File: config.mk
export PLATFORM = ihp-sg13g2
export DESIGN_NAME = hamming84_decoder
export DESIGN_NICKNAME = d
export VERILOG_FILES = /design/src/rtl/hamming84_decoder.sv
export SDC_FILE = /design/constraint.sdc
export NUM_CORES = 1
export LEC_CHECK = 0
export BUFFER_PORTS_ARGS = -buffer_cell sg13g2_buf_2
export CAP_MARGIN = 15
export CORE_ASPECT_RATIO = 1.5
export CORE_UTILIZATION = 30
export CTS_CLUSTER_SIZE = 8
export DETAILED_ROUTE_END_ITERATION = 10
export SYNTH_ARGS = -nofsm -noshare
export SYNTH_HDL_FRONTEND = slang
export SYNTH_SLANG_ARGS = --single-unit
File: constraint.sdc
create_clock -name clk -period 1.9 [get_ports clk]
set_clock_uncertainty 0.05 [all_clocks]
set_input_delay 0.38 -clock clk [delete_from_list [all_inputs] [get_ports clk]]
set_output_delay 0.38 -clock clk [all_outputs]
set_load 0.01 [all_outputs]
File: src/rtl/hamming84_decoder.sv
// Two-stage pipelined SECDED decoder for (8,4) extended Hamming code words.
// Corrects single-bit errors, flags double-bit errors, keeps saturating counts.
module hamming84_decoder #(
  parameter int CNT_W = 16
) (
  input  logic             clk,
  input  logic             rst,
  input  logic             in_valid,
  output logic             in_ready,
  input  logic [7:0]       in_code,
  output logic             out_valid,
  input  logic             out_ready,
  output logic [3:0]       out_data,
  output logic             out_sec,
  output logic             out_ded,
  output logic [3:0]       out_syndrome,
  input  logic             cnt_clr,
  output logic [CNT_W-1:0] sec_count,
  output logic [CNT_W-1:0] ded_count
);

  logic             r_v1;
  logic [7:0]       r_code1;
  logic [2:0]       r_s1;
  logic             r_q1;
  logic             r_v2;
  logic [3:0]       r_data;
  logic             r_sec;
  logic             r_ded;
  logic [3:0]       r_syn;
  logic [CNT_W-1:0] r_sec_cnt;
  logic [CNT_W-1:0] r_ded_cnt;

  logic [2:0] w_s;
  logic       w_q;
  logic       w_acc;
  logic       w_adv;
  logic       w_hs;
  logic [7:0] w_fix;
  logic       w_sec;
  logic       w_ded;
  logic [3:0] w_data;

  assign w_s[0] = in_code[0] ^ in_code[2] ^ in_code[4] ^ in_code[6];
  assign w_s[1] = in_code[1] ^ in_code[2] ^ in_code[5] ^ in_code[6];
  assign w_s[2] = in_code[3] ^ in_code[4] ^ in_code[5] ^ in_code[6];
  assign w_q    = ^in_code;

  assign in_ready = !r_v1 || !r_v2 || out_ready;
  assign w_acc    = in_valid && in_ready;
  assign w_adv    = r_v1 && (!r_v2 || out_ready);
  assign w_hs     = r_v2 && out_ready;

  // s names the 1-based Hamming position of a single error
  always_comb begin
    w_fix = r_code1;
    if (r_s1 != 3'd0 && r_q1)
      w_fix[r_s1 - 3'd1] = ~r_code1[r_s1 - 3'd1];
  end

  assign w_sec  = r_q1;
  assign w_ded  = (r_s1 != 3'd0) && !r_q1;
  assign w_data = {w_fix[6], w_fix[5], w_fix[4], w_fix[2]};

  always_ff @(posedge clk or posedge rst) begin
    if (rst) begin
      r_v1    <= 1'b0;
      r_code1 <= 8'd0;
      r_s1    <= 3'd0;
      r_q1    <= 1'b0;
    end else if (w_acc) begin
      r_v1    <= 1'b1;
      r_code1 <= in_code;
      r_s1    <= w_s;
      r_q1    <= w_q;
    end else if (w_adv) begin
      r_v1    <= 1'b0;
    end
  end

  always_ff @(posedge clk or posedge rst) begin
    if (rst) begin
      r_v2   <= 1'b0;
      r_data <= 4'd0;
      r_sec  <= 1'b0;
      r_ded  <= 1'b0;
      r_syn  <= 4'd0;
    end else if (w_adv) begin
      r_v2   <= 1'b1;
      r_data <= w_data;
      r_sec  <= w_sec;
      r_ded  <= w_ded;
      r_syn  <= {r_q1, r_s1};
    end else if (w_hs) begin
      r_v2   <= 1'b0;
    end
  end

  // clear wins over a same-cycle flagged handshake
  always_ff @(posedge clk or posedge rst) begin
    if (rst) begin
      r_sec_cnt <= '0;
      r_ded_cnt <= '0;
    end else if (cnt_clr) begin
      r_sec_cnt <= '0;
      r_ded_cnt <= '0;
    end else if (w_hs) begin
      if (r_sec && r_sec_cnt != '1)
        r_sec_cnt <= r_sec_cnt + 1'b1;
      if (r_ded && r_ded_cnt != '1)
        r_ded_cnt <= r_ded_cnt + 1'b1;
    end
  end

  assign out_valid    = r_v2;
  assign out_data     = r_data;
  assign out_sec      = r_sec;
  assign out_ded      = r_ded;
  assign out_syndrome = r_syn;
  assign sec_count    = r_sec_cnt;
  assign ded_count    = r_ded_cnt;

endmodule
# Yosys cells after proc, flatten, opt, wreduce, memory -nomap -nowiden
# Cells that the tools add are included.
[op_classes]
n_addsub = 3
mul = 0
div_mod_pow = 0
order_cmp = 2
n_eq_ne = 2
n_shift = 0
n_mux = 16
bitwise = 10
reduce_logical = 23
[ops]
columns = ["cell", "count"]
rows = [
  ["$mux 16", 6],
  ["$add 16x1->16 const B", 2],
  ["$ne 16x16->1 const B", 2],
  ["$reduce_bool 2->1", 5],
  ["$xor 1x1->1", 9],
  ["$bwmux 8", 1],
  ["$logic_and 1x1->1", 8],
  ["$reduce_xor 8->1", 1],
  ["$mux 7", 1],
  ["$mux 1", 6],
  ["$lt 3x4->1 const B", 1],
  ["$reduce_and 2->1", 2],
  ["$bmux 1 s3", 1],
  ["$demux 1 s3", 1],
  ["$ge 3x1->1 const B", 1],
  ["$logic_not 1->1", 3],
  ["$logic_or 1x1->1", 3],
  ["$reduce_bool 3->1", 1],
  ["$sub 3x1->3 const B", 1],
  ["$not 1->1", 1],
]
[word_totals]
regBits = 56
latchBits = 0
ram_bits = 0
rom_bits = 0
out_inout_bits = 44
wordCells = 67
memories = 0

# Logic depth before layout (Yosys ltp)
# Gate-level depths: netlist of run 1.
[depth]
depth_word = 7
mapped_depth = 5
mapped_depth_nobuf = 4

# Least setup slack after synthesis of run 1
# No wires, ideal clock.
[synth_timing]
path_kind = "input to register"
from = "input port out_ready"
to = "register r_ded_cnt[12], in the netlist ded_count[12]"
setup_time_ns = 0.122
arrival_time_ns = 1.183
required_time_ns = 1.728
setup_slack_ns = 0.546
path_stages = 5
path_buffers = 1
cell_sequence = "and3_1 -> buf_8 -> nand4_1 -> nor4_2 -> mux2_1"
[synth_between]
elab_chain_cells = 3
[synth_rtl]
columns = ["element", "line", "rtl"]
rows = [
  ["from (decl)", "12", "input logic out_ready,"],
  ["$logic_and 1x1->1", "52", "assign w_hs = r_v2 && out_ready;"],
  ["$reduce_bool 2->1 (no line)", "-", ""],
  ["$reduce_and 2->1 (no line)", "-", ""],
  ["to (signal assigned)", "111", "r_ded_cnt <= r_ded_cnt + 1'b1;"],
  ["to (decl)", "32", "logic [CNT_W-1:0] r_ded_cnt;"],
]
# Every way passes these cells.
# A chain may end at the register's enable or synchronous reset.

# Final worst setup path of run 1
[layout_timing]
from = "register r_sec_cnt[1], in the netlist sec_count[1]"
to = "register r_sec_cnt[14], in the netlist sec_count[14]"
[layout_between]
elab_chain_cells = 4
elab_cells_between_ends = 8
cone_classes = "add/sub: 1; eq/ne: 1; mux: 3; reduce/logical: 3"
[layout_rtl]
columns = ["element", "line", "rtl"]
rows = [
  ["from (decl)", "31", "logic [CNT_W-1:0] r_sec_cnt;"],
  ["from (signal assigned)", "109", "r_sec_cnt <= r_sec_cnt + 1'b1;"],
  ["$add 16x1->16 / $ne 16x16->1 (equally long branches)", "109, 108", ""],
  ["$mux 16 / $logic_and 1x1->1 (equally long branches)", "108", "if (r_sec && r_sec_cnt != '1)"],
  ["$mux 16 / $reduce_bool 2->1 (equally long branches)", "-", ""],
  ["$mux 16 / $reduce_and 2->1 (equally long branches)", "-", ""],
]
# Parallel ways exist; a longest one is shown, timed or not. The select of a mux whose other input is x is not followed.

==> metrics.md, run 1 <==
| Metric | Value |
|---|---|
| Status | finished clean |
| Clk root buf | buf_8 |
| Synth cell types | 30 |
| Gates resized, CTS repair | 0 |
| Max Freq | 679 MHz |
| Post-CTS setup buffers | 0 |
| Top-area cell type share of the netlist area | 0.502 |
| Fin crit period | 1.47 ns |
| Most common cell after layout, fill and taps aside | buf_2 |
| Max-slew headroom | 0.836 |
| Final core utilization | 0.355 |
| DP Wirelength | 8500 µm |
| Later-pin clock latency in the skew report | 0.18 ns |
| Total global routing overflow | 0 |
| Design area | 6140 µm² |
| Core box area | 17300 µm² |
| Synth-to-Final Area Change | 14.4% |
| # nets final | 403 |
| Cells after synthesis | 313 |
| DIE AREA | 28700 µm² |
| GPL Wtd Cong | 0.511 |
| Pre-Repair DR Iteration Count | 4 |
| Fin crit share | 0.775 |
| First-pass GRT wire length | 16600 µm |
| Row cnt | 42 |
| Port-buffer cells | 56 |
| Final setup fails | 0 |
| Area leader, netlist | dfrbpq_1 |
| Worst Path Arrival | 1.48 ns |
| Clock Tree Buf Depth | 2 |
| Area of the multi-input gates | 2440 µm² |
| Max-fanout violation count | 0 |
| Chip width | 144 µm |
| Antenna Nets Post-Route | 0 |
| Routed wire length | 10500 µm |
| Final Slew Violations | 0 |
| Startpoint types | flip-flop |
| Worst-path clk slew | 0.03 ns |
| Gr usage total | 0.0522 |
| Vias in the first global route | 2411 |
| DIE HEIGHT | 199 µm |
| Via count | 2466 |
| Hold_sp | out_syndrome[1]$_DFFE_PP0P_ |
| Worst setup path class | flip-flop to flip-flop |
| Initial antenna violation count | 0 |
| Critical Path RT | 1.91 ns |
| Syn_nets | 326 |
| CTS sink count | 55 |
| Crit path setup slack, layout | 0.427 ns |
| Number of hold-repair buffers added at the cts stage | 0 |
| Num CTS Buffers | 9 |
| Yosys warns | 1 |
| Synthesized area | 5370 µm² |
| Reg area | 2690 µm² |
| LEAKAGE | 723 nW |
| Diodes inserted | 0 |
| Worst Tran Pin Value | 0.412 ns |
| Crit path max fanout | 8 |
| Pwr/cell area | 437 nW/µm² |
| Most frequent cells in the layout | 56 x buf_2, 55 x dfrbpq_1, 27 x buf_1 |
| Area contributors post-synth | dfrbpq_1 50%, mux2_1 5.7%, a21oi_1 3.7% |
| Hold Slack | 0.237 ns |
| DR iter-0 viols | 147 |
| CTS tree | built |
| RSZ-0062 raised after global routing | no |
| Starting Density | 0.310 |
| Fin. Hold Viols | 0 |
| Flop and latch count out of synthesis | 55 |
| Setup TNS | 0 ns |
| Peak supply drop | 4.64 mV |
| Share of cells above drive strength 1 | 0.180 |
| Sequential area share after synthesis | 0.502 |
| Most used DFF post-synth | dfrbpq_1 |
| Max Cap Viol | 0 |
| Maximum level of the CTS H-tree | 3 |
| Tapcells | 0 |
| Worst slack at placement | 0.326 ns |
| Largest net degree at the start of global routing | 9 |
| FF-to-FF Start | sec_count[1]$_DFFE_PP0P_ |
| Top-level port count | 57 |
| Hold Crit Class | flip-flop to flip-flop |
| CP Launch Point | sec_count[1]$_DFFE_PP0P_ |
| Drt wl/cell | 27.0 µm |
| Fill count | 1123 |
| Vias/cell | 6.34 |
| DRC viols | 0 |
| Synth Area per Inst | 17.2 µm² |
| Crit. End Element | flip-flop |
| Cell Area, Placed | 5920 µm² |
power by group:
part           internal [W]  switching (W)  total (W)
registers           0.00170      0.0000600    0.00176
clock network      0.000350       0.000270   0.000620
logic              0.000139       0.000163   0.000301
total               0.00219       0.000492    0.00268
cells in the mapped netlist, types with 7 or more instances:
library cell	n
a22oi_1	7
inv_1	13
xnor2_1	12
nor3_1	12
nor2b_1	8
nand2b_1	7
o21ai_1	20
and3_1	7
a21oi_1	22
nand2_1	24
nand3_1	17
buf_1	15
nand4_1	11
mux2_1	17
nor2_1	21
dfrbpq_1	55
layer usage:
metal	global-route usage	vias up	part of all wire	wire, µm
Metal1	-	1323	-	-
Metal2	0.141	1084	0.56	5860
Metal3	0.0728	59	0.40	4240
Metal4	0.00438	0	0.040	420
Metal5	0	-	0	0
final cells by class:
class                           instances  area share
Clock inverter                          1    0.000887
Timing Repair Buffer                   84       0.117
Sequential cell                        55       0.439
Multi-Input combinational cell        227       0.397
Clock buffer                            9      0.0346
Inverter                               13      0.0115
sequential cells by signal (all words and copies together) (netlist names):
name	count
r_code1	8
out_valid	1
out_ded	1
out_syndrome	4
r_s1	3
r_v1	1
ded_count	16
r_q1	1
out_data	4
sec_count	16
kinds of logic (layout without fill, tap and decap cells):
logic type | count (synthesis) | count (layout) | share of synthesized area
xor+xnor | 16 | 16 | 0.0433
simple gates | 137 | 137 | 0.247
flops | 55 | 55 | 0.502
mux | 17 | 17 | 0.0575
buf+inv | 31 | 107 | 0.0439
compound gates | 57 | 57 | 0.106
worst max-delay path, cell delays in order, from the launching register on:
cell,delay [ns]
dfrbpq_1,0.22
nand4_1,0.37
nor4_2,0.40
mux2_1,0.24
nand2b_1,0.07
through the flow:
step                      instances  power, W
after floorplan                 313   0.00196
after global placement          379   0.00208
after detailed placement        379   0.00208
after CTS                       389   0.00271
after global routing            389   0.00279
final                           389   0.00268
path summary, 6_finish.rpt:
| kind | endpoint | slack (ns) | cells after the start |
|---|---|---|---|
| setup / recovery | sec_count[14]$_DFFE_PP0P_ | 0.43 | 4 |
| hold / removal | out_syndrome[1]$_DFFE_PP0P_ | 0.24 | 2 |
| setup reg to reg | sec_count[14]$_DFFE_PP0P_ | 0.43 | 4 |
| hold reg to reg | out_syndrome[1]$_DFFE_PP0P_ | 0.24 | 2 |
| max in group asynchronous | out_syndrome[3]$_DFFE_PP0P_ | 0.86 | 4 |
| min in group asynchronous | out_valid$_DFFE_PP0P_ | 0.52 | 2 |
Power figures use the tool's default switching activity.
==> run 2, diff against run 1 <==
- clock period: 1.9 -> 1.4 ns (I/O delays scaled with it)
==> run 2 against run 1 <==
Net effect: design area rose by 1.7%; non-clock buffer count rose by 11; sequential power grew 36%; critical endpoint is now ded_count[7]$_DFFE_PP0P_; largest power group unchanged.
==> metrics.md, run 2 (synthesized netlist as in run 1, its figures left out) <==
| Metric | Value |
|---|---|
| Clock Tree Buf Depth | 2 (unchanged) |
| Clk root buf | buf_8 (unchanged) |
| Later-pin clock latency in the skew report | 0.18 ns (about the same) |
| Hold Slack | 0.224 ns (was 0.237 ns) |
| Fill count | 1129 (was 1123) |
| Routed wire length | 10700 µm (was 10500 µm) |
| Global route hottest layer | Metal2 (unchanged) |
| Antenna Nets Post-Route | 0 (unchanged) |
| DR iter-0 viols | 168 (was 147) |
| Num CTS Buffers | 9 (unchanged) |
| Largest net degree at the start of global routing | 9 (unchanged) |
| CTS sink count | 55 (unchanged) |
| Maximum level of the CTS H-tree | 3 (unchanged) |
| LEAKAGE | 716 nW (was 723 nW) |
| Final core utilization | 0.361 (was 0.355) |
| Overall Power | 0.00365 W (was 0.00268 W) |
| Startpoint types | flip-flop (unchanged) |
| Gr usage total | 0.0532 (was 0.0522) |
| Slowest stage delay, CP | 0.26 ns (was 0.40 ns) |
| Pwr/cell area | 585 nW/µm² (was 437 nW/µm²) |
| Initial antenna violation count | 0 (unchanged) |
| Synth-to-Final Area Change | 16.3% (was 14.4%) |
| Max-slew headroom | 0.870 (was 0.836) |
| Hold Crit Class | primary input to flip-flop (was flip-flop to flip-flop) |
| Worst Tran Pin Value | 0.325 ns (was 0.412 ns) |
| Chip width | 144 µm (unchanged) |
| Row cnt | 42 (unchanged) |
| DP Wirelength | 8600 µm (was 8500 µm) |
| Top-level port count | 57 (unchanged) |
| Via count | 2569 (was 2466) |
| Number of hold-repair buffers added at the cts stage | 0 (unchanged) |
| Metal4 Use GR | 0.000812 (was 0.00438) |
| GPL Wtd Cong | 0.519 (was 0.511) |
| Vias in the first global route | 2571 (was 2411) |
| Max-fanout violation count | 0 (unchanged) |
| First-pass GRT wire length | 17400 µm (was 16600 µm) |
| Tapcells | 0 (unchanged) |
| Total global routing overflow | 0 (unchanged) |
| Setup TNS | 0 ns (unchanged) |
| # nets final | 414 (was 403) |
| Critical Path RT | 1.41 ns (was 1.91 ns) |
| CTS tree | built (unchanged) |
| Vias/cell | 6.42 (was 6.34) |
| DIE AREA | 28700 µm² (unchanged) |
| Fin crit period | 1.27 ns (was 1.47 ns) |
| Gates resized, CTS repair | 0 (unchanged) |
| Final setup fails | 0 (unchanged) |
| Most frequent cells in the layout | 62 x buf_2, 55 x dfrbpq_1, 32 x buf_1 (was 56 x buf_2, 55 x dfrbpq_1, 27 x buf_1) |
| Starting Density | 0.310 (unchanged) |
| Port-buffer cells | 56 (unchanged) |
| Drt wl/cell | 26.6 µm (was 27.0 µm) |
| Dpl cells | 390 (was 379) |
| Crit-path cells | nand3_1 -> nor4_2 -> buf_1 -> nor3_1 -> mux2_1 (was nand4_1 -> nor4_2 -> mux2_1 -> nand2b_1) |
| Fin crit share | 0.909 (was 0.775) |
| DIE HEIGHT | 199 µm (unchanged) |
| Peak supply drop | 8.96 mV (was 4.64 mV) |
| Fin. Hold Viols | 0 (unchanged) |
| Worst-path clk slew | 0.03 ns (about the same) |
| Family with the most delay on the worst path | simple AND/OR/NAND/NOR gates (unchanged) |
| Worst Path Arrival | 1.28 ns (was 1.48 ns) |
| Diodes inserted | 0 (unchanged) |
| DRC viols | 0 (unchanged) |
| Pre-Repair DR Iteration Count | 5 (was 4) |
| Core box area | 17300 µm² (unchanged) |
| Grt Metal2 use | 0.147 (was 0.141) |
| Share of cells above drive strength 1 | 0.193 (was 0.180) |
| Max Cap Viol | 0 (unchanged) |
| Final non-filler cell total | 400 (was 389) |
| Max Freq | 786 MHz (was 679 MHz) |
| Worst setup path class | flip-flop to flip-flop (unchanged) |
| Status | finished clean (unchanged) |
| RSZ-0062 raised after global routing | no (unchanged) |
| Most common cell after layout, fill and taps aside | buf_2 (unchanged) |
| Crit. End Element | flip-flop (unchanged) |
| Crit-path slowest cell | nor4_2 (unchanged) |
| Crit path max fanout | 8 (unchanged) |
| Bufs and invs on worst path | 1 (was 0) |
| Final Slew Violations | 0 (unchanged) |
| Post-CTS setup buffers | 0 (unchanged) |
| Metal3 Use GR | 0.0751 (was 0.0728) |
==> run 2: cell types whose count changed in the layout (fill, tap and decap cells not counted), sizes merged <==
cell	before	now
buf	93	104
==> run 2: power by group <==
group          internal [W]  switching (W)
sequential          0.00231      0.0000858
clock              0.000475       0.000368
combinational      0.000195       0.000221
==> run 2: per-layer routing <==
layer | up-vias | wire length (µm)
Metal1 | 1344 | -
Metal2 | 1127 | 5890
Metal3 | 88 | 4310
Metal4 | 10 | 407
Metal5 | - | 52
==> run 2: path summary, 6_finish.rpt <==
path,from,endpoint,slack (ns),cells after the start
worst max-delay path,ded_count[8]$_DFFE_PP0P_,ded_count[7]$_DFFE_PP0P_,0.13,5
worst min-delay path,in_valid,r_v1$_DFFE_PP0P_,0.22,2
worst max register to register,ded_count[8]$_DFFE_PP0P_,ded_count[7]$_DFFE_PP0P_,0.13,5
worst min register to register,out_syndrome[1]$_DFFE_PP0P_,out_syndrome[1]$_DFFE_PP0P_,0.24,2
max in group asynchronous,rst,ded_count[9]$_DFFE_PP0P_,0.66,4
min in group asynchronous,rst,sec_count[0]$_DFFE_PP0P_,0.34,2
==> run 2: final cells by class <==
| type | instances | area [µm²] | share of cell area |
|---|---|---|---|
| clock buffer | 9 | 212 | 0.0340 |
| clock inverter | 1 | 5.44 | 0.000872 |
| inverter | 13 | 72.6 | 0.0116 |
| multi-input combinational | 227 | 2440 | 0.391 |
| sequential | 55 | 2690 | 0.432 |
| timing repair buffer | 95 | 818 | 0.131 |
==> run 2: stage by stage <==
stage | cell area [µm²] | setup WS (ns)
2_1_floorplan | 5370 | 0.146
3_3_place_gp | 6020 | 0.0834
3_5_place_dp | 6020 | 0.0377
4_1_cts | 6240 | 0.0950
5_1_grt | 6240 | 0.00787
6_report | 6240 | 0.128
==> run 2: worst reg2reg max path, delay by kind of cell, from the launching register on <==
family / cells / stage delay, ns
buf+inv: 1 / 0.21
flops: 1 / 0.23
simple gates: 3 / 0.50
mux: 1 / 0.15
==> run 3, diff against run 2 <==
- CORE_ASPECT_RATIO: 1.5 -> default
- clock period: 1.4 -> 1.3 ns (I/O delays scaled with it)
==> run 3 against run 2 <==
Net effect: via count increased by 1.5%; fmax up 5.7%; combinational power is 14% higher; critical path depth unchanged; power is 0.13% higher; count of clock-buffer cells in the layout unchanged; global-route usage rose by 0.11 points; wire length rose by 2.4%.
==> metrics.md, run 3 (synthesized netlist as in run 1, its figures left out) <==
| Metric | Value |
|---|---|
| Worst Tran Pin Value | 0.317 ns (was 0.325 ns) |
| Clock Tree Buf Depth | 2 (unchanged) |
| Max-slew headroom | 0.874 (was 0.870) |
| Vias/cell | 6.24 (was 6.42) |
| Row cnt | 35 (was 42) |
| Most frequent cells in the layout | 68 x buf_2, 55 x dfrbpq_1, 41 x buf_1 (was 62 x buf_2, 55 x dfrbpq_1, 32 x buf_1) |
| Worst-path clk slew | 0.05 ns (was 0.03 ns) |
| Critical Path RT | 1.36 ns (was 1.41 ns) |
| Pwr/cell area | 577 nW/µm² (was 585 nW/µm²) |
| Int Pwr | 0.00295 W (was 0.00298 W) |
| Clk root buf | buf_4 (was buf_8) |
| Max Cap Viol | 0 (unchanged) |
| Maximum level of the CTS H-tree | 3 (unchanged) |
| R2R setup slack | 0.1 ns (was 0.13 ns) |
| Gate power share | 0.130 (was 0.114) |
| Clock power share | 0.170 (was 0.231) |
| Sequential share of power | 0.700 (was 0.655) |
| Worst setup path class | flip-flop to flip-flop (unchanged) |
| DRC viols | 0 (unchanged) |
| Max Freq | 831 MHz (was 786 MHz) |
| DIE HEIGHT | 169 µm (was 199 µm) |
| GPL Wtd Cong | 0.488 (was 0.519) |
| Share of cells above drive strength 1 | 0.206 (was 0.193) |
| Fill count | 1169 (was 1129) |
| CTS sink count | 55 (unchanged) |
| Starting Density | 0.304 (was 0.310) |
| Initial antenna violation count | 0 (unchanged) |
| Pre-Repair DR Iteration Count | 4 (was 5) |
| Family with the most delay on the worst path | simple AND/OR/NAND/NOR gates (unchanged) |
| LEAKAGE | 729 nW (was 716 nW) |
| Hold Crit Class | primary input to flip-flop (unchanged) |
| Port-buffer cells | 56 (unchanged) |
| Net Sw Power | 0.000703 W (was 0.000675 W) |
| DP Wirelength | 8670 µm (was 8600 µm) |
| Antenna Nets Post-Route | 0 (unchanged) |
| Diodes inserted | 0 (unchanged) |
| Fin. Hold Viols | 0 (unchanged) |
| Drt wl/cell | 26.1 µm (was 26.6 µm) |
| Sw Share | 0.192 (was 0.185) |
| Worst Path Arrival | 1.26 ns (was 1.28 ns) |
| Chip width | 169 µm (was 144 µm) |
| DIE AREA | 28500 µm² (was 28700 µm²) |
| Design area | 6330 µm² (was 6240 µm²) |
| Core box area | 17700 µm² (was 17300 µm²) |
| Peak supply drop | 4.43 mV (was 8.96 mV) |
| Crit path setup slack, layout | 0.0968 ns (was 0.128 ns) |
| Most common cell after layout, fill and taps aside | buf_2 (unchanged) |
| Total global routing overflow | 0 (unchanged) |
| Status | finished clean (unchanged) |
| Fin crit share | 0.926 (was 0.909) |
| DR iter-0 viols | 174 (was 168) |
| Max-fanout violation count | 0 (unchanged) |
| Crit-path cells | and3_1 -> buf_1 -> nand4_1 -> or3_1 -> a21oi_1 (was nand3_1 -> nor4_2 -> buf_1 -> nor3_1 -> mux2_1) |
| Cell Area, Placed | 6180 µm² (was 6020 µm²) |
| Top-level port count | 57 (unchanged) |
| Largest net degree at the start of global routing | 9 (unchanged) |
| Later-pin clock latency in the skew report | 0.24 ns (was 0.18 ns) |
| Vias in the first global route | 2727 (was 2571) |
| Gr usage total | 0.0543 (was 0.0532) |
| Final Slew Violations | 0 (unchanged) |
| Slowest stage delay, CP | 0.24 ns (was 0.26 ns) |
| RSZ-0062 raised after global routing | yes (was no) |
| Crit. End Element | flip-flop (unchanged) |
| Routed wire length | 10900 µm (was 10700 µm) |
| Bufs and invs on worst path | 1 (unchanged) |
| Worst slack at placement | 0.0300 ns (was 0.0377 ns) |
| Crit path max fanout | 8 (unchanged) |
| # nets final | 432 (was 414) |
| Crit-path slowest cell | dfrbpq_1 (was nor4_2) |
| Num CTS Buffers | 9 (unchanged) |
| Setup TNS | 0 ns (unchanged) |
| Via count | 2608 (was 2569) |
| Final setup fails | 0 (unchanged) |
| Fin crit period | 1.20 ns (was 1.27 ns) |
| Tapcells | 0 (unchanged) |
| CTS tree | built (unchanged) |
| Startpoint types | flip-flop (unchanged) |
| First-pass GRT wire length | 17700 µm (was 17400 µm) |
| Synth-to-Final Area Change | 17.9% (was 16.3%) |
==> run 3: cell types whose count changed in the layout (fill, tap and decap cells not counted) <==
cell and delta:
buf_1 +9, buf_2 +6, buf_4 +11, buf_8 -8
==> run 3: final timing paths <==
path	from	depth (start not counted)	to
max in group asynchronous	rst	4	ded_count[5]$_DFFE_PP0P_
max reg2reg	out_ded$_DFFE_PP0P_	5	ded_count[10]$_DFFE_PP0P_
min in group asynchronous	rst	2	r_code1[3]$_DFFE_PP0P_
min	in_valid	2	r_v1$_DFFE_PP0P_
min reg2reg	out_data[2]$_DFFE_PP0P_	2	out_data[2]$_DFFE_PP0P_
max	out_ded$_DFFE_PP0P_	5	ded_count[10]$_DFFE_PP0P_
==> run 3: power by group through the flow <==
stage	sequential [W]	clock [W]	combinational (W)
after global routing	0.00257	0.000715	0.000534
after floorplan	0.00258	0	0.000276
after CTS	0.00256	0.000646	0.000484
after detailed placement	0.00259	0	0.000481
final	0.00256	0.000622	0.000476
after global placement	0.00259	0	0.000475
==> run 3: through the flow <==
| step | total power, W | cells | util | hold slack [ns] |
|---|---|---|---|---|
| after floorplan | 0.00286 | 313 | - | 0.233 |
| after global placement | 0.00307 | 406 | 0.350 | 0.231 |
| after detailed placement | 0.00307 | 406 | 0.350 | 0.234 |
| after CTS | 0.00369 | 416 | 0.358 | 0.150 |
| after global routing | 0.00382 | 418 | 0.359 | 0.138 |
| final | 0.00366 | 418 | 0.359 | 0.163 |
==> run 3: layout make-up <==
class,count,area (µm²),share of cell area
Clock buffer,9,131,0.0206
Inverter,13,72.6,0.0115
Multi-Input combinational cell,227,2440,0.385
Clock inverter,1,5.44,0.000860
Sequential cell,55,2690,0.426
Timing Repair Buffer,113,991,0.156
==> run 3: repair_timing <==
action,CTS,global route
hold buffers,0,0
gates resized for setup,0,2
setup buffers,0,2
setup endpoints to repair,0,9
==> run 3: per-layer routing <==
layer | vias up | global-route usage | routed length, µm
Metal2 | 1193 | 0.137 | 5710
Metal5 | - | 0 | 40
Metal3 | 36 | 0.0859 | 4960
Metal1 | 1377 | - | -
Metal4 | 2 | 0 | 194
